## config.mk

```make
export PLATFORM = asap7
export DESIGN_NAME = ap_cam_array
export DESIGN_NICKNAME = d
export VERILOG_FILES = /design/src/rtl/ap_pkg.sv /design/src/rtl/ap_match_reduce.sv /design/src/rtl/ap_cam_array.sv
export SDC_FILE = /design/constraint.sdc
export NUM_CORES = 1
export LEC_CHECK = 0
export ABC_CLOCK_PERIOD_IN_PS = 1157
export BUFFER_PORTS_ARGS = -buffer_cell BUFx2_ASAP7_75t_R
export CAP_MARGIN = 30
export CORE_ASPECT_RATIO = 1.2
export CORE_MARGIN = 2.5
export CORE_UTILIZATION = 55
export CORNER = TC
export CTS_BUF_LIST = BUFx4_ASAP7_75t_R BUFx8_ASAP7_75t_R BUFx16f_ASAP7_75t_R
export DETAILED_ROUTE_END_ITERATION = 10
export PLACE_DENSITY_LB_ADDON = 0.08
export SLEW_MARGIN = 20
export SYNTH_ARGS = -nofsm -noshare
export SYNTH_HDL_FRONTEND = slang
export SYNTH_SLANG_ARGS = --single-unit
```

## constraint.sdc

```tcl
# times in ps, capacitances in fF
create_clock -name clk -period 1157 [get_ports clk]
set_clock_uncertainty 5 [all_clocks]
set_input_delay 0 -clock clk [delete_from_list [all_inputs] [get_ports clk]]
set_output_delay 0 -clock clk [all_outputs]
set_load 0.5 [all_outputs]
```

## src/rtl/ap_pkg.sv

```systemverilog
// Shared constants for the associative-processor CAM array: opcodes,
// tag-accumulation modes and command FSM state encodings.
package ap_pkg;

   // Command opcodes (3-bit, fully decoded)
   localparam logic [2:0] OP_NOP       = 3'd0;
   localparam logic [2:0] OP_WR_ROW    = 3'd1;
   localparam logic [2:0] OP_WR_COL    = 3'd2;
   localparam logic [2:0] OP_RD_ROW    = 3'd3;
   localparam logic [2:0] OP_RD_COL    = 3'd4;
   localparam logic [2:0] OP_COMPARE   = 3'd5;
   localparam logic [2:0] OP_WR_TAGGED = 3'd6;
   localparam logic [2:0] OP_TAG_ALL   = 3'd7;

   // COMPARE tag accumulation modes; code 3 is reserved and behaves as SET
   localparam logic [1:0] TAG_SET = 2'd0;
   localparam logic [1:0] TAG_AND = 2'd1;
   localparam logic [1:0] TAG_OR  = 2'd2;

   // Command FSM: one command in flight, IDLE -> EXEC -> RESP -> IDLE
   localparam logic [1:0] S_IDLE = 2'd0;
   localparam logic [1:0] S_EXEC = 2'd1;
   localparam logic [1:0] S_RESP = 2'd2;

endpackage

```

## src/rtl/ap_match_reduce.sv

```systemverilog
// Tag vector reduction: any-match flag, lowest matching row index
// (priority encoder, 0 when nothing matches) and number of matching rows.
module ap_match_reduce #(
   parameter int DATA_DEPTH = 16,
   parameter int ADDR_WIDTH = 8
) (
   input  logic [DATA_DEPTH-1:0] tag_i,
   output logic                  match_any_o,
   output logic [ADDR_WIDTH-1:0] match_first_o,
   output logic [ADDR_WIDTH-1:0] match_count_o
);

   // Single pass over the tag: first set bit wins the encoder, every set bit counts
   always_comb begin
      logic found;
      found         = 1'b0;
      match_first_o = '0;
      match_count_o = '0;
      for (int r = 0; r < DATA_DEPTH; r++) begin
         if (tag_i[r]) begin
            match_count_o = match_count_o + ADDR_WIDTH'(1);
            if (!found) begin
               match_first_o = ADDR_WIDTH'(r);
               found         = 1'b1;
            end
         end
      end
      match_any_o = found;
   end

endmodule

```

## src/rtl/ap_cam_array.sv

```systemverilog
// CAM storage array for the associative processor. Executes one command at a
// time: row/column write and read, masked compare with tag accumulation and
// tag-driven masked parallel write.
//
// Handshake: a command is accepted on a rising clk edge where op_valid and
// op_ready are both 1; op_ready is 1 only in IDLE, and all op_* inputs are
// captured at that edge only. Each accepted command yields exactly one
// rsp_valid pulse two edges later; rsp_row/rsp_col/rsp_err are 0 outside it.
module ap_cam_array
   import ap_pkg::*;
#(
   parameter int DATA_WIDTH = 8,
   parameter int DATA_DEPTH = 16,
   parameter int ADDR_WIDTH = 8
) (
   input  logic                  clk,
   input  logic                  rstIn,
   input  logic                  op_valid,
   output logic                  op_ready,
   input  logic [2:0]            op_code,
   input  logic [ADDR_WIDTH-1:0] op_addr,
   input  logic [DATA_WIDTH-1:0] op_data,
   input  logic [DATA_DEPTH-1:0] op_col_data,
   input  logic [DATA_WIDTH-1:0] op_mask,
   input  logic [1:0]            op_tag_mode,
   output logic                  rsp_valid,
   output logic [DATA_WIDTH-1:0] rsp_row,
   output logic [DATA_DEPTH-1:0] rsp_col,
   output logic                  rsp_err,
   output logic [DATA_DEPTH-1:0] tag_row,
   output logic                  match_any,
   output logic [ADDR_WIDTH-1:0] match_first,
   output logic [ADDR_WIDTH-1:0] match_count,
   output logic [1:0]            dbg_state_o
);

   localparam int ARRAY_BITS = DATA_WIDTH * DATA_DEPTH;

   // FSM and latched command
   logic [1:0]            state_q, state_d;
   logic [2:0]            op_q;
   logic [ADDR_WIDTH-1:0] addr_q;
   logic [DATA_WIDTH-1:0] data_q;
   logic [DATA_DEPTH-1:0] col_q;
   logic [DATA_WIDTH-1:0] mask_q;
   logic [1:0]            mode_q;

   // Storage, tag and registered response
   logic [ARRAY_BITS-1:0] array_q, array_d;
   logic [DATA_DEPTH-1:0] tag_q, tag_d;
   logic [DATA_WIDTH-1:0] rsp_row_q, rsp_row_d;
   logic [DATA_DEPTH-1:0] rsp_col_q, rsp_col_d;
   logic                  rsp_err_q, rsp_err_d;

   logic [DATA_DEPTH-1:0] match_vec;
   logic                  row_ok, col_ok, accept;

   assign accept = (state_q == S_IDLE) && op_valid;
   assign row_ok = (32'(addr_q) < 32'(DATA_DEPTH));
   assign col_ok = (32'(addr_q) < 32'(DATA_WIDTH));

   // Per-row masked compare of the latched key against current contents
   always_comb begin
      for (int r = 0; r < DATA_DEPTH; r++)
         match_vec[r] = &(~(array_q[r*DATA_WIDTH +: DATA_WIDTH] ^ data_q) | ~mask_q);
   end

   // Next-state, array/tag update and response data; work happens only in EXEC
   always_comb begin
      state_d   = state_q;
      array_d   = array_q;
      tag_d     = tag_q;
      rsp_row_d = '0;
      rsp_col_d = '0;
      rsp_err_d = 1'b0;
      case (state_q)
         S_IDLE: if (op_valid) state_d = S_EXEC;
         S_EXEC: begin
            state_d = S_RESP;
            case (op_q)
               OP_WR_ROW: begin
                  if (!row_ok) rsp_err_d = 1'b1;
                  for (int r = 0; r < DATA_DEPTH; r++)
                     if (row_ok && addr_q == ADDR_WIDTH'(r))
                        array_d[r*DATA_WIDTH +: DATA_WIDTH] = data_q;
               end
               OP_WR_COL: begin
                  if (!col_ok) rsp_err_d = 1'b1;
                  for (int r = 0; r < DATA_DEPTH; r++)
                     for (int c = 0; c < DATA_WIDTH; c++)
                        if (col_ok && addr_q == ADDR_WIDTH'(c))
                           array_d[r*DATA_WIDTH + c] = col_q[r];
               end
               OP_RD_ROW: begin
                  if (!row_ok) rsp_err_d = 1'b1;
                  for (int r = 0; r < DATA_DEPTH; r++)
                     if (row_ok && addr_q == ADDR_WIDTH'(r))
                        rsp_row_d = array_q[r*DATA_WIDTH +: DATA_WIDTH];
               end
               OP_RD_COL: begin
                  if (!col_ok) rsp_err_d = 1'b1;
                  for (int r = 0; r < DATA_DEPTH; r++)
                     for (int c = 0; c < DATA_WIDTH; c++)
                        if (col_ok && addr_q == ADDR_WIDTH'(c))
                           rsp_col_d[r] = array_q[r*DATA_WIDTH + c];
               end
               OP_COMPARE: begin
                  case (mode_q)
                     TAG_AND: tag_d = tag_q & match_vec;
                     TAG_OR:  tag_d = tag_q | match_vec;
                     TAG_SET: tag_d = match_vec;
                     default: tag_d = match_vec;
                  endcase
               end
               OP_WR_TAGGED: begin
                  for (int r = 0; r < DATA_DEPTH; r++)
                     if (tag_q[r])
                        array_d[r*DATA_WIDTH +: DATA_WIDTH] =
                           (array_q[r*DATA_WIDTH +: DATA_WIDTH] & ~mask_q) | (data_q & mask_q);
               end
               OP_TAG_ALL: tag_d = '1;
               OP_NOP:     ;
               default:    ;
            endcase
         end
         S_RESP:  state_d = S_IDLE;
         default: state_d = S_IDLE;
      endcase
   end

   // State registers; command fields captured only at the accept edge
   always_ff @(posedge clk or negedge rstIn) begin
      if (!rstIn) begin
         state_q   <= S_IDLE;
         op_q      <= OP_NOP;
         addr_q    <= '0;
         data_q    <= '0;
         col_q     <= '0;
         mask_q    <= '0;
         mode_q    <= TAG_SET;
         array_q   <= '0;
         tag_q     <= '0;
         rsp_row_q <= '0;
         rsp_col_q <= '0;
         rsp_err_q <= 1'b0;
      end else begin
         state_q   <= state_d;
         array_q   <= array_d;
         tag_q     <= tag_d;
         rsp_row_q <= rsp_row_d;
         rsp_col_q <= rsp_col_d;
         rsp_err_q <= rsp_err_d;
         if (accept) begin
            op_q   <= op_code;
            addr_q <= op_addr;
            data_q <= op_data;
            col_q  <= op_col_data;
            mask_q <= op_mask;
            mode_q <= op_tag_mode;
         end
      end
   end

   assign op_ready    = (state_q == S_IDLE);
   assign rsp_valid   = (state_q == S_RESP);
   assign rsp_row     = rsp_row_q;
   assign rsp_col     = rsp_col_q;
   assign rsp_err     = rsp_err_q;
   assign tag_row     = tag_q;
   assign dbg_state_o = state_q;

   ap_match_reduce #(
      .DATA_DEPTH (DATA_DEPTH),
      .ADDR_WIDTH (ADDR_WIDTH)
   ) u_match_reduce (
      .tag_i         (tag_q),
      .match_any_o   (match_any),
      .match_first_o (match_first),
      .match_count_o (match_count)
   );

endmodule

```

## asap7_excerpts/config.mk

```make
# From asap7/config.mk (excerpt)
# The design's config.mk overrides what is set with ?=.
export DONT_USE_CELLS          = *x1p*_ASAP7* *xp*_ASAP7*
export DONT_USE_CELLS          += SDF* ICG*
export IO_PLACER_H             ?= M4
export IO_PLACER_V             ?= M5
export PLACE_DENSITY ?= 0.60
export MIN_ROUTING_LAYER       ?= M2
export MIN_CLK_ROUTING_LAYER   ?= M4
export MAX_ROUTING_LAYER       ?= M7
```

## asap7_excerpts/tech.lef

```lef
# From asap7/lef/asap7_tech_1x_201209.lef (excerpt)
LAYER M2
  TYPE ROUTING ;
  DIRECTION HORIZONTAL ;
  WIDTH 0.018 ;
  PITCH 0.045 0.036 ;
END M2
LAYER M3
  TYPE ROUTING ;
  DIRECTION VERTICAL ;
  PITCH 0.036 ;
  WIDTH 0.018 ;
END M3
LAYER M4
  TYPE ROUTING ;
  DIRECTION HORIZONTAL ;
  PITCH 0.048 ;
  WIDTH 0.024 ;
END M4
LAYER M5
  TYPE ROUTING ;
  DIRECTION VERTICAL ;
  PITCH 0.048 ;
  WIDTH 0.024 ;
END M5
LAYER M6
  TYPE ROUTING ;
  DIRECTION HORIZONTAL ;
  PITCH 0.064 ;
  WIDTH 0.032 ;
END M6
LAYER M7
  TYPE ROUTING ;
  DIRECTION VERTICAL ;
  PITCH 0.064 ;
  WIDTH 0.032 ;
  TYPE ROUTING ;
  DIRECTION VERTICAL ;
END M7
# From asap7/lef/asap7sc7p5t_28_R_1x_220121a.lef (excerpt)
SITE asap7sc7p5t
  CLASS CORE ;
  SIZE 0.054 BY 0.270 ;
END asap7sc7p5t
```

## asap7_excerpts/setRC.tcl

```tcl
# From asap7/setRC.tcl (excerpt)
# kohm/um and fF/um, for estimates until the routed wires are extracted.
set_layer_rc -layer M2 -resistance 4.62311E-02 -capacitance 1.84542E-01
set_layer_rc -layer M3 -resistance 3.63251E-02 -capacitance 1.53955E-01
set_layer_rc -layer M4 -resistance 2.03083E-02 -capacitance 1.89434E-01
set_layer_rc -layer M5 -resistance 1.93005E-02 -capacitance 1.71593E-01
set_layer_rc -layer M6 -resistance 1.18619E-02 -capacitance 1.76146E-01
set_layer_rc -layer M7 -resistance 1.25311E-02 -capacitance 1.47030E-01
set_wire_rc -signal -resistance 3.23151E-02 -capacitance 1.73323E-01
set_wire_rc -clock -resistance 5.13971E-02 -capacitance 1.44549E-01
```

## asap7_excerpts/cells.lib

```liberty
/* An excerpt, not the whole library; the values are those that the flow read. It holds, for a
   selection of cell families, the type with the most total area after synthesis of the first run.
   It also covers part of the worst setup path after layout of the first run. Some of that path's
   arcs have their delay table, with only the index points near the path's slews and loads. Of an
   arc's conditions, only those that set its delay on the path are kept. Units and nominal
   conditions, the same in each file, are given once. Other cells, attributes and tables are
   omitted. */
/* asap7/lib/NLDM/asap7sc7p5t_AO_RVT_TT_nldm_211120.lib.gz */
library (asap7sc7p5t_AO_RVT_TT_nldm_211120) {
  delay_model : table_lookup;
  capacitive_load_unit (1,ff);
  leakage_power_unit : "1pW";
  time_unit : "1ps";
  voltage_unit : "1V";
  nom_temperature : 25;
  nom_voltage : 0.7;
  operating_conditions (PVT_0P7V_25C) {
    process : 1;
    temperature : 25;
    voltage : 0.7;
  }
  lu_table_template (delay_template_7x7_x1) {
    variable_1 : input_net_transition;
    variable_2 : total_output_net_capacitance;
  }
  cell (AO21x1_ASAP7_75t_R) {
    area : 0.08748;
    leakage_power () {
      value : 121.333;
    }
    pin (Y) {
      direction : output;
      function : "(A1 * A2) + (B)";
      max_capacitance : 46.08;
      timing () {
        related_pin : "B";
        timing_sense : positive_unate;
        timing_type : combinational;
        when : "(!A1 * A2)";
        cell_fall (delay_template_7x7_x1) {
          index_1 ("10, 20");
          index_2 ("0.72, 1.44, 2.88");
          values ( \
            "22.0584, 25.1099, 30.3734", \
            "24.6174, 27.6486, 32.9208" \
          );
        }
      }
    }
    pin (A1) {
      direction : input;
      capacitance : 0.556025;
      rise_capacitance : 0.556025;
      fall_capacitance : 0.547479;
    }
    pin (A2) {
      direction : input;
      capacitance : 0.57002;
      rise_capacitance : 0.57002;
      fall_capacitance : 0.56961;
    }
    pin (B) {
      direction : input;
      capacitance : 0.570737;
      rise_capacitance : 0.56451;
      fall_capacitance : 0.570737;
    }
  }
}
/* asap7/lib/NLDM/asap7sc7p5t_INVBUF_RVT_TT_nldm_220122.lib.gz */
library (asap7sc7p5t_INVBUF_RVT_TT_nldm_211120) {
  lu_table_template (delay_template_7x7_x1) {
    variable_1 : input_net_transition;
    variable_2 : total_output_net_capacitance;
  }
  cell (BUFx2_ASAP7_75t_R) {
    area : 0.0729;
    pin (Y) {
      direction : output;
      function : "A";
      max_capacitance : 92.16;
      timing () {
        related_pin : "A";
        timing_sense : positive_unate;
        timing_type : combinational;
        cell_fall (delay_template_7x7_x1) {
          index_1 ("5, 10, 20");
          index_2 ("1.44, 2.88");
          values ( \
            "18.469, 21.5177", \
            "20.1543, 23.2247", \
            "23.8343, 26.8191" \
          );
        }
      }
    }
    pin (A) {
      direction : input;
      capacitance : 0.534279;
      rise_capacitance : 0.534279;
      fall_capacitance : 0.53423;
    }
  }
  cell (INVx1_ASAP7_75t_R) {
    area : 0.04374;
    pin (Y) {
      direction : output;
      function : "!A";
      max_capacitance : 46.08;
      timing () {
        related_pin : "A";
        timing_sense : negative_unate;
        timing_type : combinational;
        cell_rise (delay_template_7x7_x1) {
          index_1 ("160, 320");
          index_2 ("1.44, 2.88");
          values ( \
            "38.3047, 53.061", \
            "52.0426, 72.259" \
          );
        }
      }
    }
    pin (A) {
      direction : input;
      capacitance : 0.619928;
      rise_capacitance : 0.619928;
      fall_capacitance : 0.619647;
    }
  }
}
/* asap7/lib/NLDM/asap7sc7p5t_SEQ_RVT_TT_nldm_220123.lib */
library (asap7sc7p5t_SEQ_RVT_TT_nldm_220123) {
  cell (DFFASRHQNx1_ASAP7_75t_R) {
    area : 0.37908;
    leakage_power () {
      value : 288.555;
    }
    pin (QN) {
      direction : output;
      function : "IQN";
      max_capacitance : 46.08;
    }
    pin (CLK) {
      direction : input;
      capacitance : 0.462899;
      rise_capacitance : 0.462899;
      fall_capacitance : 0.461096;
    }
    pin (D) {
      direction : input;
      capacitance : 0.561679;
      rise_capacitance : 0.561679;
      fall_capacitance : 0.558755;
    }
    pin (RESETN) {
      direction : input;
      capacitance : 0.73979;
      rise_capacitance : 0.73979;
      fall_capacitance : 0.737324;
    }
    pin (SETN) {
      direction : input;
      capacitance : 1.07945;
      rise_capacitance : 1.07724;
      fall_capacitance : 1.07945;
    }
    ff (IQN,IQNN) {
      clear : "!SETN";
      clocked_on : "CLK";
      next_state : "!D";
      preset : "!RESETN";
    }
  }
}
/* asap7/lib/NLDM/asap7sc7p5t_SIMPLE_RVT_TT_nldm_211120.lib.gz */
library (asap7sc7p5t_SIMPLE_RVT_TT_nldm_211120) {
  lu_table_template (delay_template_7x7_x1) {
    variable_1 : input_net_transition;
    variable_2 : total_output_net_capacitance;
  }
  cell (FAx1_ASAP7_75t_R) {
    area : 0.20412;
    pin (CON) {
      direction : output;
      function : "(!A * !B) + (!A * !CI) + (!B * !CI)";
      max_capacitance : 46.08;
    }
    pin (SN) {
      direction : output;
      function : "(A * B * !CI) + (A * !B * CI) + (!A * B * CI) + (!A * !B * !CI)";
      max_capacitance : 46.08;
      timing () {
        related_pin : "CI";
        timing_sense : non_unate;
        timing_type : combinational;
        cell_fall (delay_template_7x7_x1) {
          index_1 ("10, 20, 40, 80");
          index_2 ("1.44, 2.88, 5.76, 11.52, 23.04");
          values ( \
            "51.8179, 79.0035, 132.937, 240.497, 455.188", \
            "54.6979, 82.2491, 136.04, 243.568, 458.322", \
            "60.9557, 88.4718, 142.082, 249.458, 464.778", \
            "72.532, 101.212, 154.739, 262.214, 477.259" \
          );
        }
      }
    }
    pin (A) {
      direction : input;
      capacitance : 1.82696;
      rise_capacitance : 1.82329;
      fall_capacitance : 1.82696;
    }
    pin (B) {
      direction : input;
      capacitance : 1.99671;
      rise_capacitance : 1.99586;
      fall_capacitance : 1.99671;
    }
    pin (CI) {
      direction : input;
      capacitance : 1.49446;
      rise_capacitance : 1.4923;
      fall_capacitance : 1.49446;
    }
  }
  cell (OR5x1_ASAP7_75t_R) {
    area : 0.11664;
    pin (Y) {
      direction : output;
      function : "(A) + (B) + (C) + (D) + (E)";
      max_capacitance : 46.08;
      timing () {
        related_pin : "B";
        timing_sense : positive_unate;
        timing_type : combinational;
        cell_fall (delay_template_7x7_x1) {
          index_1 ("5, 10, 20");
          index_2 ("0.72, 1.44, 2.88");
          values ( \
            "40.2912, 44.8073, 52.0783", \
            "41.3453, 45.8883, 53.1285", \
            "43.4673, 48.015, 55.2629" \
          );
        }
      }
    }
    pin (A) {
      direction : input;
      capacitance : 0.516661;
      rise_capacitance : 0.516661;
      fall_capacitance : 0.515297;
    }
    pin (B) {
      direction : input;
      capacitance : 0.469667;
      rise_capacitance : 0.458156;
      fall_capacitance : 0.469667;
    }
    pin (C) {
      direction : input;
      capacitance : 0.468006;
      rise_capacitance : 0.456165;
      fall_capacitance : 0.468006;
    }
    pin (D) {
      direction : input;
      capacitance : 0.468636;
      rise_capacitance : 0.457041;
      fall_capacitance : 0.468636;
    }
    pin (E) {
      direction : input;
      capacitance : 0.505944;
      rise_capacitance : 0.493509;
      fall_capacitance : 0.505944;
    }
  }
  cell (XNOR2x2_ASAP7_75t_R) {
    area : 0.16038;
    leakage_power () {
      value : 236.537;
    }
    pin (Y) {
      direction : output;
      function : "(A * B) + (!A * !B)";
      max_capacitance : 92.16;
      timing () {
        related_pin : "A";
        timing_sense : negative_unate;
        timing_type : combinational;
        when : "!B";
        cell_fall (delay_template_7x7_x1) {
          index_1 ("20, 40, 80, 160");
          index_2 ("1.44, 2.88");
          values ( \
            "38.5392, 42.1549", \
            "43.2003, 46.8208", \
            "49.7252, 53.332", \
            "58.8622, 62.4794" \
          );
        }
      }
    }
    pin (A) {
      direction : input;
      capacitance : 0.972655;
      rise_capacitance : 0.968393;
      fall_capacitance : 0.972655;
    }
    pin (B) {
      direction : input;
      capacitance : 0.940348;
      rise_capacitance : 0.940348;
      fall_capacitance : 0.83577;
    }
  }
}
```

Yosys cells after proc, flatten, opt, wreduce, memory -nomap -nowiden

Index checks and enable logic that the tools add are counted.

Memories kept: 0
Register bits after elaboration: 216
Logic and storage cells: 862
Bits in latches: 0
Memory bits (read-only): 0
RAM bits: 0
Input bits: 48
Output and inout bits: 62

Add/sub/neg operators: 15
Shifts and indexed selects: 0
Equality and inequality tests: 67
Reductions and logical operators: 176
Magnitude comparators: 2
Div/mod/pow operators: 0
Muxes and demuxes: 379
Multiply operators: 0
Bitwise logic cells: 84

Operator list:

| operator                                                             | number |
|---|---|
| 8-bit 2-to-1 mux                                                     | 94 |
| 5-bit AND reduction                                                  | 128 |
| 128-bit case mux with 3 select lines                                 | 1 |
| 1-bit 2-to-1 mux                                                     | 277 |
| 8-bit bitwise OR                                                     | 32 |
| 8-bit bitwise AND                                                    | 17 |
| 8-bit inverter                                                       | 17 |
| 8-bit AND reduction                                                  | 16 |
| 8-bit XOR                                                            | 16 |
| 8-bit by 1-bit adder with 8-bit output, second input constant        | 14 |
| 2-bit inequality test, second input constant                         | 41 |
| 8-bit by 4-bit == test with 1-bit output, second input constant      | 8 |
| 16-bit case mux with 2 select lines                                  | 2 |
| 8-bit by 3-bit == test with 1-bit output, second input constant      | 4 |
| 16-bit 2-to-1 mux                                                    | 2 |
| 1-bit logical AND                                                    | 25 |
| 16-bit bitwise AND                                                   | 1 |
| 8-bit by 2-bit == test with 1-bit output, second input constant      | 2 |
| 16-bit bitwise OR                                                    | 1 |
| 3-bit == test, second input constant                                 | 4 |
| 8-bit by 1-bit == test with 1-bit output, second input constant      | 1 |
| 8-bit logical NOT                                                    | 1 |
| 8-bit by 4-bit < comparator with 1-bit output, second input constant | 1 |
| 8-bit by 5-bit < comparator with 1-bit output, second input constant | 1 |
| 13 further kinds                                                     | 17 |

Depth between registers and ports, before layout

Gate-level depths: netlist of the first run.

Depth in word-level cells: 31
Gate-level depth with buffers: 17

By module

From an unflattened synthesis of the first run, not the netlist that was laid out.

Cell total of the unflattened synthesis: 1711
Area total of the unflattened synthesis: 237.814 µm²

Modules (own cells, without submodules):

| module          | area each (µm²) | cells an instance | times used | sequential area each (µm²) |
|---|---|---|---|---|
| ap_cam_array    | 223.628         | 1575              | 1          | 81.881 |
| ap_match_reduce | 14.186          | 136               | 1          | 0.000 |

Worst setup path after synthesis of the first run

Ideal clock, no wire load.

Kind: reg-to-output
Start: register tag_q[2] (netlist: tag_row[2])
End: output match_count[3]
Arrival time: 799.6 ps
Cell stages (with the launch flop): 17
Path slack: 352.4 ps
Required time: 1152.0 ps
Cell sequence: DFFASRHQNx1 -> BUFx2 -> XNOR2x2 -> XNOR2x2 -> FAx1 -> NAND2x1 -> FAx1 -> INVx1 -> AND5x1 -> OR4x1 -> XNOR2x2 -> FAx1 -> AND2x2 -> OA211x2 -> OR5x1 -> AO21x1 -> XOR2x1

Longest elaborated chain between the ends: 27

Ends and longest elaborated chain:

| what                                   | RTL line              | RTL |
|---|---|---|
| start: declaration                     | ap_cam_array.sv:50    | `logic [DATA_DEPTH-1:0] tag_q, tag_d;` |
| start signal: assignment               | ap_cam_array.sv:149   | `tag_q <= tag_d;` |
| 8-bit 2-to-1 mux (*)                   | ap_match_reduce.sv:20 | `if (tag_i[r]) begin` |
| 8-bit by 1-bit adder with 8-bit output | ap_match_reduce.sv:21 | `match_count_o = match_count_o + ADDR_WIDTH'(1);` |
| 8-bit 2-to-1 mux (*)                   | ap_match_reduce.sv:20 |  |
| 8-bit by 1-bit adder with 8-bit output | ap_match_reduce.sv:21 |  |
| 8-bit 2-to-1 mux (*)                   | ap_match_reduce.sv:20 |  |
| 8-bit by 1-bit adder with 8-bit output | ap_match_reduce.sv:21 |  |
| 8-bit 2-to-1 mux (*)                   | ap_match_reduce.sv:20 |  |
| 8-bit by 1-bit adder with 8-bit output | ap_match_reduce.sv:21 |  |
| (+11 left out)                         | --                    |  |
| 8-bit by 1-bit adder with 8-bit output | ap_match_reduce.sv:21 |  |
| 8-bit 2-to-1 mux (*)                   | ap_match_reduce.sv:20 |  |
| 8-bit by 1-bit adder with 8-bit output | ap_match_reduce.sv:21 |  |
| 8-bit 2-to-1 mux (*)                   | ap_match_reduce.sv:20 |  |
| 8-bit by 1-bit adder with 8-bit output | ap_match_reduce.sv:21 |  |
| 8-bit 2-to-1 mux (*)                   | ap_match_reduce.sv:20 |  |
| 8-bit by 1-bit adder with 8-bit output | ap_match_reduce.sv:21 |  |
| 8-bit 2-to-1 mux (*)                   | ap_match_reduce.sv:20 |  |
| end: declaration                       | ap_cam_array.sv:33    | `output logic [ADDR_WIDTH-1:0] match_count,` |

Every way passes the cells marked *; elsewhere a longest branch is shown, timed or not.

Final worst setup path of the first run

Start: register tag_q[1] (netlist: tag_row[1])
End: output match_count[3]

Longest elaborated chain between the ends: 29

Ends and longest elaborated chain:

| what                                   | RTL line |
|---|---|
| 8-bit 2-to-1 mux (*)                   | ap_match_reduce.sv:20 |
| 8-bit by 1-bit adder with 8-bit output | ap_match_reduce.sv:21 |
| 8-bit 2-to-1 mux (*)                   | ap_match_reduce.sv:20 |
| 8-bit by 1-bit adder with 8-bit output | ap_match_reduce.sv:21 |
| 8-bit 2-to-1 mux (*)                   | ap_match_reduce.sv:20 |
| 8-bit by 1-bit adder with 8-bit output | ap_match_reduce.sv:21 |
| 8-bit 2-to-1 mux (*)                   | ap_match_reduce.sv:20 |
| 8-bit by 1-bit adder with 8-bit output | ap_match_reduce.sv:21 |
| (+13 left out)                         | -- |
| 8-bit by 1-bit adder with 8-bit output | ap_match_reduce.sv:21 |
| 8-bit 2-to-1 mux (*)                   | ap_match_reduce.sv:20 |
| 8-bit by 1-bit adder with 8-bit output | ap_match_reduce.sv:21 |
| 8-bit 2-to-1 mux (*)                   | ap_match_reduce.sv:20 |
| 8-bit by 1-bit adder with 8-bit output | ap_match_reduce.sv:21 |
| 8-bit 2-to-1 mux (*)                   | ap_match_reduce.sv:20 |
| 8-bit by 1-bit adder with 8-bit output | ap_match_reduce.sv:21 |
| 8-bit 2-to-1 mux (*)                   | ap_match_reduce.sv:20 |

Marks and branches as above.

Use of the excerpt's cells after synthesis of the first run

Cells by type:

| cell type                     | number | area (µm²) |
|---|---|---|
| DFFASRHQNx1                   | 216    | 81.881 |
| AO21x1                        | 330    | 28.868 |
| XNOR2x2                       | 127    | 20.368 |
| BUFx2                         | 124    | 9.040 |
| INVx1                         | 113    | 4.943 |
| FAx1                          | 6      | 1.225 |
| OR5x1                         | 5      | 0.583 |
| types not in the excerpt (36) | 763    | 88.574 |
| all cells                     | 1684   | 235.482 |

Cell delays on the worst setup path of the routed design of the first run

Loads are pin plus wire capacitance. Wire resistance can move a delay away from a plain table lookup.

Kind: reg-to-output
Clock arrival at the launching flip-flop: 84.5 ps

Arcs:

| cell type   | arc       | edges        | wire delay to the input (ps) | input slew (ps) | output load (fF) | cell delay (ps) |
|---|---|---|---|---|---|---|
| DFFASRHQNx1 | CLK to QN | rise to rise | 0.0                          | 17.5            | 8.84             | 95.6 |
| XNOR2x2     | A to Y    | rise to fall | 1.7                          | 92.8            | 1.00             | 50.1 |
| XNOR2x2     | B to Y    | fall to rise | 0.1                          | 11.9            | 1.58             | 30.6 |
| FAx1        | CI to SN  | rise to fall | 0.1                          | 14.5            | 3.16             | 84.9 |
| NAND2x1     | B to Y    | fall to rise | 0.3                          | 97.0            | 1.71             | 35.1 |
| FAx1        | CI to SN  | rise to fall | 0.2                          | 38.9            | 5.81             | 141.2 |
| INVx1       | A to Y    | fall to rise | 0.2                          | 170.6           | 1.99             | 44.9 |
| AND5x1      | D to Y    | rise to rise | 0.1                          | 54.6            | 0.84             | 47.8 |
| OR4x1       | A to Y    | rise to rise | 0.1                          | 18.4            | 2.46             | 24.7 |
| XNOR2x2     | A to Y    | rise to fall | 0.3                          | 25.8            | 1.87             | 40.9 |
| FAx1        | A to SN   | fall to fall | 0.1                          | 13.7            | 4.98             | 118.5 |
| AND2x2      | A to Y    | fall to fall | 0.5                          | 147.4           | 1.71             | 54.5 |
| OA211x2     | A1 to Y   | fall to fall | 0.1                          | 15.5            | 0.66             | 32.1 |
| OR5x1       | B to Y    | fall to fall | 0.1                          | 12.8            | 0.63             | 41.4 |
| AO21x1      | B to Y    | fall to fall | 0.0                          | 15.2            | 2.26             | 29.3 |
| XOR2x1      | A to Y    | fall to fall | 0.2                          | 20.5            | 0.67             | 26.6 |
| BUFx2       | A to Y    | fall to fall | 0.1                          | 12.5            | 0.83             | 19.7 |

Arrival time: 1006.6 ps
Required time: 1152.0 ps
Path slack: 145.4 ps

==> results, run 1 <==
- The run finished with clean final reports.
- The worst-margin pin slew is 261 ps.
- The most frequently used flop master after synthesis is DFFASRHQNx1.
- Cells with a size suffix above 1 make up 36.6% of the layout.
- The repair_antennas step left the layout with diodes totalling 0.
- The sequential-to-total area share from yosys stat is between 30% and 40%.
- The number of global-route vias before repair came to 17,480.
- The first-pass GRT wire length is 11.6 mm.
- After synthesis, the cell types taking the most area are DFFASRHQNx1, AO21x1, XNOR2x2, OAI21x1, BUFx2.
- The leading cell type in the layout, fill and taps excluded is BUFx2.
- After synthesis the netlist holds a flip-flop and latch count of approximately 220.
- The cell with the largest stage delay on the worst path is FAx1.
- Counting every sink on the clock net gives 216.
- Clock-pin slew was measured on the worst setup and hold paths at 19 ps.
- The min-delay analysis places its worst path in the category input port to flop.
- The worst setup path is captured at an output port.
- CTS built an H-tree with a depth of 1.
- The first detailed-routing pass ran for 5 iterations.
- Setup violations remaining at the end of the flow were counted as 0.
- The chip height is 27.7 um.
- Of all nets on the critical path, the largest fanout is 10.
- In the layout the commonest cells are BUFx2, AO21x1, DFFASRHQNx1, TIEHIx1, OAI21x1.
- The maximum single-stage delay on the critical path is roughly 140 ps.
- The tightest slew margin relative to the limit is 18.5%.
- For this run, the number of Yosys warnings is 1.
- The fmax is 989 MHz.
- The final weighted congestion of routability-driven global placement is 0.670.
- Power spread over the standard cell area amounts to 7240 nW/um2.
- The TritonCTS clock tree is built.
- Data arrives at the worst endpoint at 1007 ps.
- The top cell type's share of synthesized area is between 30% and 40%.
- Wires add up to 8.27 mm.
- Summed over all cells, the static leakage comes to 196 nW.
- The detailed placer's ending HPWL is 5.40 mm.
- The via count of the routed design is a little over 20,000.
- Across every metal layer, demand over resource in global routing totals 14.5%.
- The cell area that synthesis handed to floorplanning was 235 um2.
- Counting the fill cells in the layout gives 2,219.
- Global routing used around 29% of the available M3 tracks.
- Traced cell by cell, the critical path runs through XNOR2x2 > XNOR2x2 > FAx1 > NAND2x1 > FAx1 > INVx1 > AND5x1 > OR4x1 > XNOR2x2 > FAx1 > AND2x2 > OA211x2 > OR5x1 > AO21x1 > XOR2x1 > BUFx2.
- The cell count after synthesis came out at 1,684.
- After synthesis, the netlist uses 43 different library cells.
- The critical path is of the flop to output port type.
- During placement, the flow inserted port buffers numbering 102.
- The iteration-0 DRC count of the detailed router is 612.
- The core region area is 422 um2.
- The worst path buffer plus inverter count is 2.
- For this run, design rule violations remaining after detail routing come to 0.
- The die covers 661 um2.
- The number of buffers created by CTS is 14.
- The leftover overflow at the end of global routing is 0.
- The accumulated negative setup slack is 0 ps.
- For this run, asynchronously set or reset flops after synthesis account for 100%.
- For the worst setup path, the data required time is 1152 ps.
- The tree is rooted in a BUFx8.
- The final-stage net count is 2,182.
- The initial utilization of the core area, before any placement, comes to 55.8%.
- The busiest layer in global routing is M2.
- Of all cell types, the one taking the most synthesized area is DFFASRHQNx1.
- For the worst-skew pair, the clock arrives at the later sink with an insertion delay of 87 ps.
- The average cell area after synthesis is approximately 0.14 um2.
- The buffer count from post-CTS setup fixing is 0.
- The number of max-slew violations in the final report is 0.
- The launching element type of the critical path is a flop.
- The chip width is about 24 um.
- The mean number of vias per cell is about 9.
- The number of hold-slack violations in the final timing report is 0.
- Dividing the detail-routed wire length by the instance count gives 3.59 um.
- After routing the design area is about 270 um2.
- After floorplanning, the core was divided into 83 placement rows.
- The layout overhead on the synthesized area is 15.3%.
- The cell family contributing the most delay on the critical path is adder cells.
- The number of violations of the max-capacitance limit is 0.
- Subtracting the final worst setup slack from the clock period gives 1012 ps.
- The maximum number of pins on one net before global-route repair is 121.
- Setup repair after global routing left no endpoint under its margin.
- The M4 usage in global routing is approximately 7.5%.
- The quantity of hold-fixing buffers added after cts is 232.
- In this run the count of I/O pins placed on the die edge is 110.
- In this run the remaining antenna-violating nets after routing total 0.
- Global routing consumed, on the M2 layer, 29.6% of the routing resources.
- IR analysis of the VDD net gives a maximum drop of just over 6 mV.
- The standard cell area after detailed placement is 247 um2.
- The number of buffers between clock root and the deepest sink is 3.
- The post-route clock period utilization is 87.4%.
-- worst register-to-register path: stages, from the launching register on --
cell         delay, ps
DFFASRHQNx1        101
AND4x1              54
NAND2x1            115
OA211x2             64
OR2x2               70
NOR2x1             106
AO21x1              54
OAI21x1              9
-- through the flow --
| step | util [%] | power [W] | cells | worst slack [ps] | hold WS [ps] |
|---|---|---|---|---|---|
| 6_report | 64.3 | 0.00197 | 2302 | 145 | 6.90 |
| 5_1_grt | 64.3 | 0.00202 | 2302 | 123 | 11.3 |
| 4_1_cts | 63.9 | 0.00195 | 2293 | 151 | 7.70 |
| 3_5_place_dp | 58.5 | 0.00175 | 2037 | 244 | 19.8 |
| 3_3_place_gp | 58.5 | 0.00173 | 2036 | 279 | 19.6 |
| 2_1_floorplan | - | 0.00152 | 1905 | 352 | -26.2 |
-- routing by layer --
metal,up-vias,wire length (um)
M7,-,0
M3,2249,3940
M2,11208,2420
M6,0,18
M1,6740,-
M4,334,1480
M5,12,400
-- report_power, final --
part           internal [W]  switching (W)  leakage [nW]  total, W
registers          0.000312       0.000173          34.9  0.000484
logic              0.000703       0.000601           153   0.00130
clock network     0.0000941      0.0000844          8.40  0.000179
total               0.00111       0.000858           196   0.00197
-- cell usage after synthesis, drive strengths merged (7+ instances only) --
master,count
OR4,23
AOI22,15
XNOR2,127
AO221,14
OA21,29
AND2,27
AO21,330
DFFASRHQN,216
AOI21,9
NOR2,62
AND5,8
OA222,22
BUF,149
OAI22,32
INV,113
AO32,37
OR3,32
OR2,54
OA22,62
AND3,23
OAI21,136
NAND2,35
AOI221,7
OA211,44
XOR2,23
AO22,14
AND4,15
-- state kept, by name, indices dropped and copies added, names as in the netlist --
register,count
rsp_col,16
col_q,16
rsp_err,1
rsp_row,8
mask_q,8
mode_q,2
data_q,8
array_q,128
dbg_state_o,2
op_q,3
addr_q,8
tag_row,16
-- logic make-up (layout without fill, tap and decap cells) --
group / after synthesis / in the layout / synth area share (%)
AO/OA/AOI/OAI: 759 / 759 / 36.0
XOR/XNOR: 150 / 150 / 10.2
adder cells (fa/ha/maj): 9 / 9 / 0.687
buffers and inverters: 262 / 493 / 7.02
flip-flops: 216 / 216 / 34.8
other: 2 / 223 / 0.0371
AND/OR/NAND/NOR: 286 / 286 / 11.3
-- layout make-up --
class / instances / area (um2) / share of cell area, %
multi-input combinational: 1204 / 137 / 50.4
sequential: 216 / 81.9 / 30.1
timing repair buffer: 356 / 27.7 / 10.2
tie: 223 / 9.75 / 3.59
clock buffer: 20 / 5.10 / 1.88
inverter: 113 / 4.94 / 1.82
tap: 166 / 4.84 / 1.78
clock inverter: 4 / 0.452 / 0.166
-- worst paths after layout --
kind	endpoint	slack [ps]	from	depth (start not counted)
setup / recovery	match_count[3]	145	tag_row[1]	16
hold / removal	dbg_state_o[0]	7	op_valid	5
setup reg to reg	array_q[56]	553	addr_q[0]	7
hold reg to reg	rsp_row[2]	69	array_q[122]	1
max in group asynchronous	rsp_col[4]	1025	rstIn	8
min in group asynchronous	array_q[72]	8	rstIn	7
No activity file was read; power rests on OpenSTA's default activity.
==> run 2, diff against run 1 <==
- CTS_CLUSTER_DIAMETER: not set -> 40
- HOLD_SLACK_MARGIN: not set -> 8.0
==> results, run 2 (synthesis results as in run 1) <==
- The number of buffers created by CTS came to 14 (unchanged).
- The iteration-0 DRC count of the detailed router is 650 (+6.2%).
- The chip height is 27.7 um (unchanged).
- The maximum vdd drop was 6.08 mV (about the same).
- More flip-flops sit in one register than any other, and that register is array_q.
- The largest fanout of any net on the critical path is 10 (unchanged).
- Setup repair after global routing left no endpoint under its margin.
- The detailed placer's ending HPWL is 5.40 mm (unchanged).
- The flow ran to the end, and the final reports show no timing, DRC or antenna violations.
- The number of violations of the max-capacitance limit is 0 (unchanged).
- The number of sinks handled by clock tree synthesis is 216 (unchanged).
- The worst path required time came to 1152 ps (about the same).
- The leftover overflow at the end of global routing is 0 (unchanged).
- The die area was 661 um2 (unchanged).
- The net switching component of the power is 0.000857 W (about the same).
- The share of post-route cells with drive strength above 1 is 36.6% (unchanged).
- The core region area is 422 um2 (unchanged).
- The mean number of vias per cell is 8.90 (-0.23%).
- The endpoint of the worst register-to-register path is array_q[88].
- The total power per unit cell area came to 7240 nW/um2 (about the same).
- The data arrival at the endpoint of the critical path was 1004 ps (-3 ps).
- The wire length per cell after detailed routing is 3.59 um (about the same).
- The fmax is 991 MHz (+0.25%).
- The tightest slew margin relative to the limit was 18.1% (-0.46 points).
- The worst-margin pin slew was 262 ps (+1.49 ps).
- The length in cells of the worst reg-to-reg path was 7 (unchanged).
- The standard cell area after detailed placement was 247 um2 (unchanged).
- The launch instance of the worst min-delay path is op_valid.
- The all-layer global routing usage was 14.5% (about the same).
- The via count of the routed design was 20,495 (-0.23%).
- The layout overhead on the synthesized area is 15.3% (unchanged).
- The buffer count from post-CTS setup fixing is 0 (unchanged).
- The M3 track demand over resource in global routing was 29.4% (about the same).
- After global routing, the most crowded layer is M2.
- The number of global-route vias before repair was 17,485 (+0.029%).
- The number of hold-slack violations in the final timing report was 0 (unchanged).
- The worst hold path depth was 5 (unchanged).
- The final routed DRC violation total came to 0 (unchanged).
- The TritonCTS clock tree is built.
- The routed wire length is 8.26 mm (about the same).
- The register clock-pin slew on the reported worst setup and hold paths came to 18 ps (about the same).
- The relative contribution of combinational cells to total power is 66.3% (about the same).
- The cell-internal power is 0.00111 W (unchanged).
- The proportion of total power due to net switching is 43.6% (about the same).
- The M4 usage in global routing is 7.50% (about the same).
- The final design area excluding fillers is 272 um2 (unchanged).
- The worst setup slack for register-to-register paths is 553 ps (about the same).
- The power share of the sequential group came to 24.6% (about the same).
- The post-route clock period utilization is 87.2% (-0.22 points).
- The count of final setup violators is 0 (unchanged).
- The final critical-path required period was 1009 ps (-2.57 ps).
- The post-route antenna net violation count came to 0 (unchanged).
- The type of destination of the critical path is an output port.
- The tree is rooted in a BUFx8.
- The count of inserted antenna diode cells is 0 (unchanged).
- The number of detailed-routing iterations run before antenna repair is 4 (-1).
- The launching element type of the critical path is a flop.
- The maximum number of pins on one net before global-route repair is 121 (unchanged).
- The total leakage power was 196 nW (unchanged).
- The clock network latency to the later pin of the worst-skew pair was 86 ps (about the same).
- The final weighted congestion of routability-driven global placement is 0.670 (unchanged).
- The number of buffers between clock root and the deepest sink was 3 (unchanged).
- In this run the critical register-to-register path is launched from addr_q[0].
- The path class of the tightest hold or removal check is input port to flop.
- The final-stage net count is 2,182 (unchanged).
- The capture endpoint of the worst hold path is dbg_state_o[0].
- In the layout the commonest cells are BUFx2, AO21x1, DFFASRHQNx1, TIEHIx1, OAI21x1.
- The share of total power in the clock network is 9.1% (about the same).
- The port buffer count is 102 (unchanged).
- The global routing usage on M2 is 29.6% (about the same).
- The level count of the clock H-tree is 1 (unchanged).
- The number of placement rows came to 83 (unchanged).
- The initial standard-cell utilization of the core is 55.8% (unchanged).
- The total I/O pin count is 110 (unchanged).
- The chip width came to 23.9 um (unchanged).
- The type of the worst setup path is flop to output port.
- The accumulated negative setup slack was 0 ps (unchanged).
- The library cell used most frequently in the layout, excluding fill and tap cells, is BUFx2.
- The number of max-slew violations in the final report is 0 (unchanged).
- The number of flip-flops under the largest register name is 128 (unchanged).
- The first-pass GRT wire length was 11.6 mm (about the same).
[run 2: cell counts in the layout (fill, tap and decap cells not counted)]
Identical to the previous run, type by type.
[run 2: final cells by class]
type	count	area (um2)
Clock buffer	20	5.10
Tap cell	166	4.84
Inverter	113	4.94
Timing Repair Buffer	356	27.7
Clock inverter	4	0.452
Tie cell	223	9.75
Fill cell	2219	151
Multi-Input combinational cell	1204	137
Sequential cell	216	81.9
[run 2: critical path, stage by stage (launching register included)]
cell and delay, ps:
DFFASRHQNx1 96, XNOR2x2 50, XNOR2x2 31, FAx1 83, NAND2x1 35, FAx1 142
INVx1 44, AND5x1 48, OR4x1 25, XNOR2x2 41, FAx1 118, AND2x2 54
OA211x2 32, OR5x1 41, AO21x1 29, XOR2x1 27, BUFx2 20
[run 2: worst max path at each step]
stage / from / to / slack (ps) / depth (start not counted)
final: tag_row[1] / match_count[3] / 148 / 16
after global routing: tag_row[2] / match_count[3] / 123 / 16
after CTS: tag_row[2] / match_count[3] / 151 / 16
after detailed placement: tag_row[2] / match_count[3] / 244 / 16
after global placement: tag_row[2] / match_count[3] / 279 / 16
after floorplan: tag_row[2] / match_count[3] / 352 / 16
[run 2: metal layers]
layer / part of all wire, % / wire length, um
M2: 29 / 2420
M3: 47 / 3920
M4: 18 / 1480
M5: 5.1 / 422
M6: 0.18 / 15
M7: 0 / 0
[run 2: what timing repair did]
action | CTS | global route
endpoints found under the setup margin | 0 | 0
hold buffers | 233 | 0
endpoints found under the hold margin | 166 | 0
[run 2: through the flow]
step                      total power (W)  hold slack, ps  utilization, %  worst slack [ps]  std cells
after floorplan                   0.00152           -26.2               -               352       1905
after global placement            0.00173            19.6            58.5               279       2036
after detailed placement          0.00175            19.8            58.5               244       2037
after CTS                         0.00195            9.52            63.9               151       2294
after global routing              0.00202            11.3            64.3               123       2302
final                             0.00197            7.00            64.3               148       2302
[run 2: power groups by stage]
stage               Combinational, W  Clock [W]  Sequential, W
finish                       0.00130   0.000178       0.000484
global route                 0.00135   0.000183       0.000485
CTS                          0.00129   0.000177       0.000482
detailed placement           0.00126          0       0.000486
global placement             0.00124          0       0.000485
floorplan                    0.00112          0       0.000395
